[config.mk]
export PLATFORM = ihp-sg13g2
export DESIGN_NAME = alu_seq
export DESIGN_NICKNAME = d
export VERILOG_FILES = /design/src/rtl/alu_seq.sv
export SDC_FILE = /design/constraint.sdc
export NUM_CORES = 1
export LEC_CHECK = 0
export BUFFER_PORTS_ARGS = -buffer_cell sg13g2_buf_1
export CAP_MARGIN = 10
export CORE_ASPECT_RATIO = 1.2
export CORE_UTILIZATION = 54
export DETAILED_ROUTE_END_ITERATION = 8
export PLACE_DENSITY_LB_ADDON = 0.08
export SLEW_MARGIN = 20
export SYNTH_ARGS = -nofsm -noshare
export SYNTH_HDL_FRONTEND = slang
export SYNTH_SLANG_ARGS = --single-unit
[constraint.sdc]
create_clock -name i_clk -period 2.4 [get_ports i_clk]
set_input_delay 0.48 -clock i_clk [delete_from_list [all_inputs] [get_ports i_clk]]
set_output_delay 0.48 -clock i_clk [all_outputs]
set_load 0.02 [all_outputs]
[src/rtl/alu_seq.sv]
// ALU sequencer: latches one command, steps it through an external ALU and holds the result.
// Define ALU_SEQ_BCD_EN to build in the two-cycle decimal adjust for BCD add (4'h2) and sub (4'h3).
module alu_seq (
  input  logic       i_clk,
  input  logic       i_reset,
  input  logic       i_req_valid,
  output logic       o_req_ready,
  input  logic [3:0] i_req_op,
  input  logic [7:0] i_req_a,
  input  logic [7:0] i_req_b,
  input  logic       i_req_c,
  input  logic       i_req_bcd,
  output logic [3:0] o_alu_op,
  output logic [7:0] o_alu_a,
  output logic [7:0] o_alu_b,
  output logic       o_alu_cin,
  input  logic [7:0] i_alu_y,
  input  logic       i_alu_zero,
  input  logic       i_alu_negative,
  input  logic       i_alu_overflow,
  input  logic       i_alu_cout,
  output logic       o_rsp_valid,
  input  logic       i_rsp_ready,
  output logic [7:0] o_rsp_y,
  output logic       o_rsp_c,
  output logic       o_rsp_z,
  output logic       o_rsp_n,
  output logic       o_rsp_v
);

`ifdef ALU_SEQ_BCD_EN
  typedef enum logic [2:0] {S_IDLE, S_EXEC, S_ADJ_LO, S_ADJ_HI, S_DONE} state_t;
`else
  typedef enum logic [1:0] {S_IDLE, S_EXEC, S_DONE} state_t;
`endif

  state_t     r_state;
  state_t     w_next;
  logic [3:0] r_op;
  logic [7:0] r_a;
  logic [7:0] r_b;
  logic       r_c;
  logic [7:0] r_y;
  logic       r_cf;
  logic       r_z;
  logic       r_n;
  logic       r_v;

`ifdef ALU_SEQ_BCD_EN
  logic       r_bcd;
  logic [7:0] r_execY;
  logic       w_isSub;
  logic       w_decPath;
  logic       w_hc;
  logic       w_adjLo;
  logic       w_adjHi;

  // r_execY keeps the binary result because r_y is overwritten by the low adjust;
  // r_cf still holds the binary carry until the high adjust replaces it.
  assign w_isSub   = (r_op == 4'h3);
  assign w_decPath = r_bcd && ((r_op == 4'h2) || (r_op == 4'h3));
  assign w_hc      = (w_isSub ? ~r_a[4] : r_a[4]) ^ r_b[4] ^ r_execY[4];
  assign w_adjLo   = w_isSub ? ~w_hc : ((r_execY[3:0] > 4'd9) || w_hc);
  assign w_adjHi   = w_isSub ? ~r_cf : (r_cf || (r_execY > 8'h99));
`else
  logic w_unused;
  assign w_unused = i_req_bcd;
`endif

  always_comb begin
    w_next    = r_state;
    o_alu_op  = 4'h0;
    o_alu_a   = 8'h00;
    o_alu_b   = 8'h00;
    o_alu_cin = 1'b0;
    case (r_state)
      S_IDLE: begin
        if (i_req_valid) w_next = S_EXEC;
      end
      S_EXEC: begin
        o_alu_op  = r_op;
        o_alu_a   = r_a;
        o_alu_b   = r_b;
        o_alu_cin = r_c;
`ifdef ALU_SEQ_BCD_EN
        w_next    = w_decPath ? S_ADJ_LO : S_DONE;
`else
        w_next    = S_DONE;
`endif
      end
`ifdef ALU_SEQ_BCD_EN
      // Adjust cycles always run, with a zero adjust when none is needed, to keep latency fixed.
      S_ADJ_LO: begin
        o_alu_op  = r_op;
        o_alu_a   = w_adjLo ? 8'h06 : 8'h00;
        o_alu_b   = r_y;
        o_alu_cin = w_isSub;
        w_next    = S_ADJ_HI;
      end
      S_ADJ_HI: begin
        o_alu_op  = r_op;
        o_alu_a   = w_adjHi ? 8'h60 : 8'h00;
        o_alu_b   = r_y;
        o_alu_cin = w_isSub;
        w_next    = S_DONE;
      end
`endif
      S_DONE: begin
        if (i_rsp_ready) w_next = S_IDLE;
      end
      default: w_next = S_IDLE;
    endcase
  end

  always_ff @(posedge i_clk) begin
    if (i_reset) begin
      r_state <= S_IDLE;
      r_op    <= 4'h0;
      r_a     <= 8'h00;
      r_b     <= 8'h00;
      r_c     <= 1'b0;
      r_y     <= 8'h00;
      r_cf    <= 1'b0;
      r_z     <= 1'b0;
      r_n     <= 1'b0;
      r_v     <= 1'b0;
`ifdef ALU_SEQ_BCD_EN
      r_bcd   <= 1'b0;
      r_execY <= 8'h00;
`endif
    end else begin
      r_state <= w_next;
      case (r_state)
        S_IDLE: begin
          if (i_req_valid) begin
            r_op  <= i_req_op;
            r_a   <= i_req_a;
            r_b   <= i_req_b;
            r_c   <= i_req_c;
`ifdef ALU_SEQ_BCD_EN
            r_bcd <= i_req_bcd;
`endif
          end
        end
        S_EXEC: begin
          r_y     <= i_alu_y;
          r_cf    <= i_alu_cout;
          r_z     <= i_alu_zero;
          r_n     <= i_alu_negative;
          r_v     <= i_alu_overflow;
`ifdef ALU_SEQ_BCD_EN
          r_execY <= i_alu_y;
`endif
        end
`ifdef ALU_SEQ_BCD_EN
        S_ADJ_LO: begin
          r_y <= i_alu_y;
        end
        // Decimal carry comes from the adjust decision for add, the binary borrow for sub.
        S_ADJ_HI: begin
          r_y  <= i_alu_y;
          r_z  <= i_alu_zero;
          r_n  <= i_alu_negative;
          r_cf <= w_isSub ? r_cf : w_adjHi;
        end
`endif
        default: begin
        end
      endcase
    end
  end

  assign o_req_ready = (r_state == S_IDLE);
  assign o_rsp_valid = (r_state == S_DONE);
  assign o_rsp_y     = r_y;
  assign o_rsp_c     = r_cf;
  assign o_rsp_z     = r_z;
  assign o_rsp_n     = r_n;
  assign o_rsp_v     = r_v;

endmodule

==> flow_summary_export.csv, run 1 <==
group,metric,value,unit
outcome,status,"finished clean",
synth,synth_top_cells_by_area,"dfrbpq_1 (53%), nor2b_1 (13%), mux2_1 (11%)",
power_and_ir_drop,p_int,1040,uW
cells_and_area,final_common_cell,"buf_1",
sta,drv_slew,0,
clock_tree,ctsHoldBuffers,0,
worst_setup_path,cp.required,1.92,ns
sta,timing.final.crit_share,0.726,
power_and_ir_drop,ir_drop,1.83,mV
sta,setup_violations,0,
grt,grt_usage,0.0673,
worst_setup_path,worstSetupPathType,"reg -> out",
clock_tree,cts_tree,"built",
sta,max_clock_freq,0.574,GHz
clock_tree,numCtsBuffers,9,
worst_hold_path,hold_class,"reg -> reg",
cells_and_area,syn2layout_area_growth,25.0,%
place,place_ws,0.890,ns
cells_and_area,antenna_cells,0,
synth,yosys.area_share.simple,0.250,
clock_tree,cts_resized,0,
power_and_ir_drop,p_seq_frac,0.677,
sta,worst_slew_margin_rel,0.864,
worst_setup_path,path_buf_inv,2,
cells_and_area,layout.nets,333,
place,place.gp.congestion,0.506,
sta,fin_skew,0.00152,ns
power_and_ir_drop,p_clk_frac,0.220,
routing,ant_nets,0,
routing,via_per_inst,4.57,
synth,synth_area,3250,sq um
floorplan,die_h,120,microns
grt,grt_overflow,0,
worst_setup_path,crit_cells,4,
clock_tree,clk_pin_slew_worst_paths,0.04,ns
power_and_ir_drop,p_sw_frac,0.163,
floorplan,start_util,0.554,
worst_setup_path,crit_family,"simple AND/OR/NAND/NOR gates",
place,port_buffers,71,
floorplan,io_pins,73,
sta,hold_slack,0.296,ns
worst_setup_path,worstPathCellList,"nor2b_1 > buf_1 > and2_1 > buf_1",
routing,finalWirelength,5750,microns
worst_setup_path,reg2reg_to,"o_rsp_y[2]",
grt,grt_max_degree,9,
routing,drc,0,
cells_and_area,nFillCells,309,
grt,grt_pass1_vias,1501,
synth,synth_cell_types,16,
synth,synthMuxAreaShare,0.118,
cells_and_area,fin_util,0.693,
worst_setup_path,rrSetupSlack,1.13,ns
synth,yosysWarnings,1,
synth,synth_top_area_cell,"dfrbpq_1",
cells_and_area,drive_gt1_frac,0.0436,
worst_setup_path,r2r_start,"r_state[0]",
synth,synth_comb_area_leader,"simple AND/OR/NAND/NOR gates",
worst_setup_path,rr_worst_depth,5,
clock_tree,cts_setup_buffers,0,
sta,period_minus_slack,1.74,ns
clock_tree,clk_path_buf_depth,2,
cells_and_area,most-common-layout-cells,"buf_1 (86), nor2b_1 (45), dfrbpq_1 (35), tiehi (35), nand2_1 (24)",
sta,rsz0062_at_grt,"no",
floorplan,rows,22,
sta,tns,0,ns
worst_setup_path,slowest_stage,"nor2b_1",
worst_setup_path,worst-path-max-fanout,8,
power_and_ir_drop,power_density,306,nW/um^2
synth,seq_area_frac_synth,0.527,
sta,drv_fanout,0,
sta,setup_slack,0.659,ns
synth,synth_seq_cells,35,
power_and_ir_drop,p_comb_frac,0.102,
synth,synth_cells,178,
cells_and_area,design_area,4070,sq um
place,placed_area,3910,sq um
worst_setup_path,arrival,1.26,ns
floorplan,design.core.area,5870,sq um
routing,drtPass1Iterations,4,
worst_setup_path,cp-endpoint,"o_alu_b[0]",
power_and_ir_drop,p_leak,0.127,uW
synth,yosys.area_share.xor_xnor,0,
grt,grt_pass1_wl,9120,microns
clock_tree,root_buffer,"buf_4",
synth,synth-compound-area-share,0.0363,
clock_tree,cts_sinks,35,
routing,detail_route.wl_per_cell,19.3,microns
place,dp_hpwl,4750,microns
run,maxCapViolations,0,
routing,drt_iter0_markers,57,
floorplan,tap_cells,0,
clock_tree,htreeDepth,3,
worst_setup_path,slowest_delay,0.33,ns
routing,num_vias,1363,
worst_setup_path,cp-start-kind,"flop",
sta,tightest_slew,0.340,ns
sta,hold_viol_final,0,
synth,synth.avg_cell_area,18.3,sq um
grt,antenna_found_initial,0,
power_and_ir_drop,switchingPower,203,uW
floorplan,dieArea,12700,sq um
floorplan,dieWidth,106,microns
worst_setup_path,cpMostUsedCell,"buf_1",
clock_tree,clk_latency,0.22,ns
worst_setup_path,worst_setup_path_end_kind,"primary output",
synth,synth_top_area_frac,0.527,
worst_setup_path,startpoint,"r_state[0]",
## area by class of cell
| cell class | instances | area [sq um] | area share |
|---|---|---|---|
| Clock buffer | 9 | 131 | 0.0321 |
| Clock inverter | 5 | 27.2 | 0.00669 |
| Timing Repair Buffer | 86 | 624 | 0.154 |
| Tie cell | 35 | 254 | 0.0625 |
| Multi-Input combinational cell | 128 | 1320 | 0.324 |
| Sequential cell | 35 | 1710 | 0.422 |
## cell usage after synthesis
cell type	count
a21oi_1	13
and2_1	21
and2_2	1
buf_1	2
buf_16	2
buf_2	8
buf_4	1
buf_8	1
dfrbpq_1	35
mux2_1	19
mux2_2	2
nand2_1	24
nand2b_1	2
nor2_2	1
nor2b_1	45
tiehi	1
## metrics by stage
stage	cells	total power, uW
2_1_floorplan	212	957
3_3_place_gp	284	976
4_1_cts	298	1260
5_1_grt	298	1300
6_report	298	1240
3_5_place_dp	284	979
## how the worst min path moves through the flow
stage	startpoint	endpoint	slack, ns	cells past startpoint
4_1_cts	o_rsp_y[1]	o_rsp_y[1]	0.30	2
6_report	o_rsp_y[1]	o_rsp_y[1]	0.30	2
3_3_place_gp	o_rsp_y[7]	o_rsp_y[7]	0.29	2
5_1_grt	o_rsp_y[7]	o_rsp_y[7]	0.31	2
3_5_place_dp	o_rsp_y[1]	o_rsp_y[1]	0.29	2
2_1_floorplan	o_rsp_n	o_rsp_n	0.34	2
## logic make-up (layout without fill, tap and decap cells)
kind of cell,Yosys count,after routing
simple gates,94,94
mux,21,21
buf+inv,14,100
flops,35,35
other cells,1,35
compound gates,13,13
## registers in the layout (all words and copies together), names as in the netlist
signal / count
r_state: 2
o_rsp_v: 1
o_rsp_y: 8
o_rsp_z: 1
o_rsp_n: 1
r_op: 4
o_rsp_c: 1
r_b: 8
r_c: 1
r_a: 8
## per-layer routing
| metal | GRT usage | up-vias | routed length [microns] |
|---|---|---|---|
| Metal5 | 0 | - | 0 |
| Metal2 | 0.177 | 558 | 3140 |
| Metal1 | - | 791 | - |
| Metal3 | 0.101 | 14 | 2480 |
| Metal4 | 0 | 0 | 132 |
## tightest hold or removal path: stages (launching register included)
cell and delay [ns]:
dfrbpq_1 0.18, nand2_1 0.03, a21oi_1 0.05
## power groups by stage
stage          logic, uW  registers (uW)  clock network, uW
3_5_place_dp         128             852                  0
4_1_cts              128             843                285
5_1_grt              141             844                310
3_3_place_gp         126             850                  0
6_report             127             842                274
2_1_floorplan        103             854                  0
(Power assumes the default switching activity.)
==> run 2: changes to the inputs <==
Settings changed: CORE_UTILIZATION 54 to 45.
Clock period 2.4 ns to 1.6 ns, I/O delays scaled along.
==> flow_summary_export.csv, run 2 (synthesized netlist as in run 1, its figures left out) <==
group,metric,value,unit
worst_setup_path,arrival,1.13,ns
worst_hold_path,min_to,"o_rsp_c",
sta,hold_viol_final,0,
cells_and_area,design_area,4100,sq um
floorplan,die_h,128,microns
clock_tree,cts_tree,"built",
sta,drv_slew,0,
worst_setup_path,path_buf_inv,3,
grt,grt_pass1_wl,8820,microns
cells_and_area,antenna_cells,0,
place,dp_hpwl,4640,microns
worst_setup_path,worstSetupPathType,"reg -> out",
sta,period_minus_slack,1.45,ns
worst_setup_path,slowest_delay,0.22,ns
place,place_ws,0.379,ns
routing,drtPass1Iterations,4,
clock_tree,clk_latency,0.22,ns
worst_setup_path,reg2reg_to,"o_rsp_y[1]",
sta,timing.final.crit_share,0.905,
grt,grt_overflow,0,
routing,drt_iter0_markers,55,
sta,drv_fanout,0,
sta,max_clock_freq,0.691,GHz
cells_and_area,final_common_cell,"buf_1",
clock_tree,numCtsBuffers,9,
floorplan,tap_cells,0,
outcome,status,"finished clean",
worst_setup_path,cpMostUsedCell,"buf_1",
routing,finalWirelength,5690,microns
run,maxCapViolations,0,
floorplan,design.core.area,7010,sq um
grt,grt_usage,0.0577,
clock_tree,ctsHoldBuffers,0,
worst_setup_path,rr_worst_depth,6,
sta,hold_slack,0.260,ns
worst_hold_path,hold_class,"in -> reg",
routing,detail_route.wl_per_cell,18.8,microns
sta,worst_slew_margin_rel,0.911,
cells_and_area,drive_gt1_frac,0.0464,
routing,drc,0,
worst_setup_path,worst-path-max-fanout,7,
power_and_ir_drop,total_power,1880,uW
sta,tightest_slew,0.223,ns
sta,setup_violations,0,
clock_tree,clk_path_buf_depth,2,
grt,antenna_found_initial,0,
place,placed_area,3940,sq um
cells_and_area,most-common-layout-cells,"buf_1 (89), nor2b_1 (45), dfrbpq_1 (35), tiehi (35), nand2_1 (24)",
sta,fin_skew,0.00232,ns
floorplan,dieArea,14400,sq um
sta,tns,0,ns
worst_hold_path,holdPathStages,3,
clock_tree,htreeDepth,3,
floorplan,io_pins,73,
power_and_ir_drop,power_density,459,nW/um^2
worst_setup_path,crit_family,"buffers and inverters",
clock_tree,cts_setup_buffers,0,
routing,ant_nets,0,
floorplan,rows,24,
routing,via_per_inst,4.46,
worst_setup_path,cp-start-kind,"flop",
worst_hold_path,min_from,"i_alu_cout",
clock_tree,root_buffer,"buf_4",
clock_tree,cts_sinks,35,
clock_tree,clk_pin_slew_worst_paths,0.04,ns
worst_setup_path,cp.required,1.28,ns
worst_setup_path,slowest_stage,"dfrbpq_1",
floorplan,dieWidth,113,microns
worst_setup_path,rrSetupSlack,0.50,ns
power_and_ir_drop,p_leak,0.195,uW
cells_and_area,layout.nets,337,
routing,num_vias,1347,
grt,grt_max_degree,9,
place,port_buffers,71,
grt,grt_pass1_vias,1457,
floorplan,start_util,0.464,
worst_setup_path,worstPathCellList,"nor2b_1 > buf_1 > buf_1 > and2_1 > buf_1",
worst_setup_path,worst_setup_path_end_kind,"primary output",
sta,rsz0062_at_grt,"no",
cells_and_area,syn2layout_area_growth,25.9,%
power_and_ir_drop,ir_drop,2.76,mV
worst_setup_path,r2r_start,"r_state[0]",
place,place.gp.congestion,0.502,
sta,setup_slack,0.153,ns
worst_setup_path,crit_cells,5,
clock_tree,cts_resized,0,
cells_and_area,nFillCells,410,
[run 2: metrics by stage]
stage                     cells   util
after floorplan             212      -
after global placement      288  0.562
after detailed placement    288  0.562
after CTS                   302  0.584
after global routing        302  0.584
final                       302  0.584
[run 2: where the power goes]
part / internal [uW] / switching (uW) / total (uW)
clock: 215 / 210 / 425
combinational: 99.5 / 91.4 / 191
sequential: 1250 / 15.2 / 1260
[run 2: how the worst max path moves through the flow]
stage / end / slack, ns / startpoint
6_report: o_alu_a[1] / 0.15 / r_state[0]
5_1_grt: o_alu_b[4] / 0.03 / r_state[0]
4_1_cts: o_alu_a[1] / 0.13 / r_state[0]
3_5_place_dp: o_alu_a[1] / 0.38 / r_state[0]
3_3_place_gp: o_alu_a[3] / 0.40 / r_state[0]
2_1_floorplan: o_alu_a[0] / 0.64 / r_state[0]
[run 2: layout make-up]
type                       count  area, sq um  area share
clock buffer                   9          131      0.0319
clock inverter                 5         27.2     0.00664
multi-input combinational    128         1320       0.321
sequential                    35         1710       0.419
tie                           35          254      0.0620
timing repair buffer          90          655       0.160
[run 2: worst register-to-register path: stages, from the launching register on]
cell      delay (ns)
dfrbpq_1        0.22
nor2b_1         0.16
buf_1           0.16
buf_1           0.14
buf_1           0.15
nand2_1         0.08
a21oi_1         0.07
[run 2: routing by layer]
layer	vias up	routed length, microns	global-route usage
Metal1	802	-	-
Metal4	0	44	0
Metal2	537	3030	0.144
Metal3	8	2620	0.0929
Metal5	-	0	0
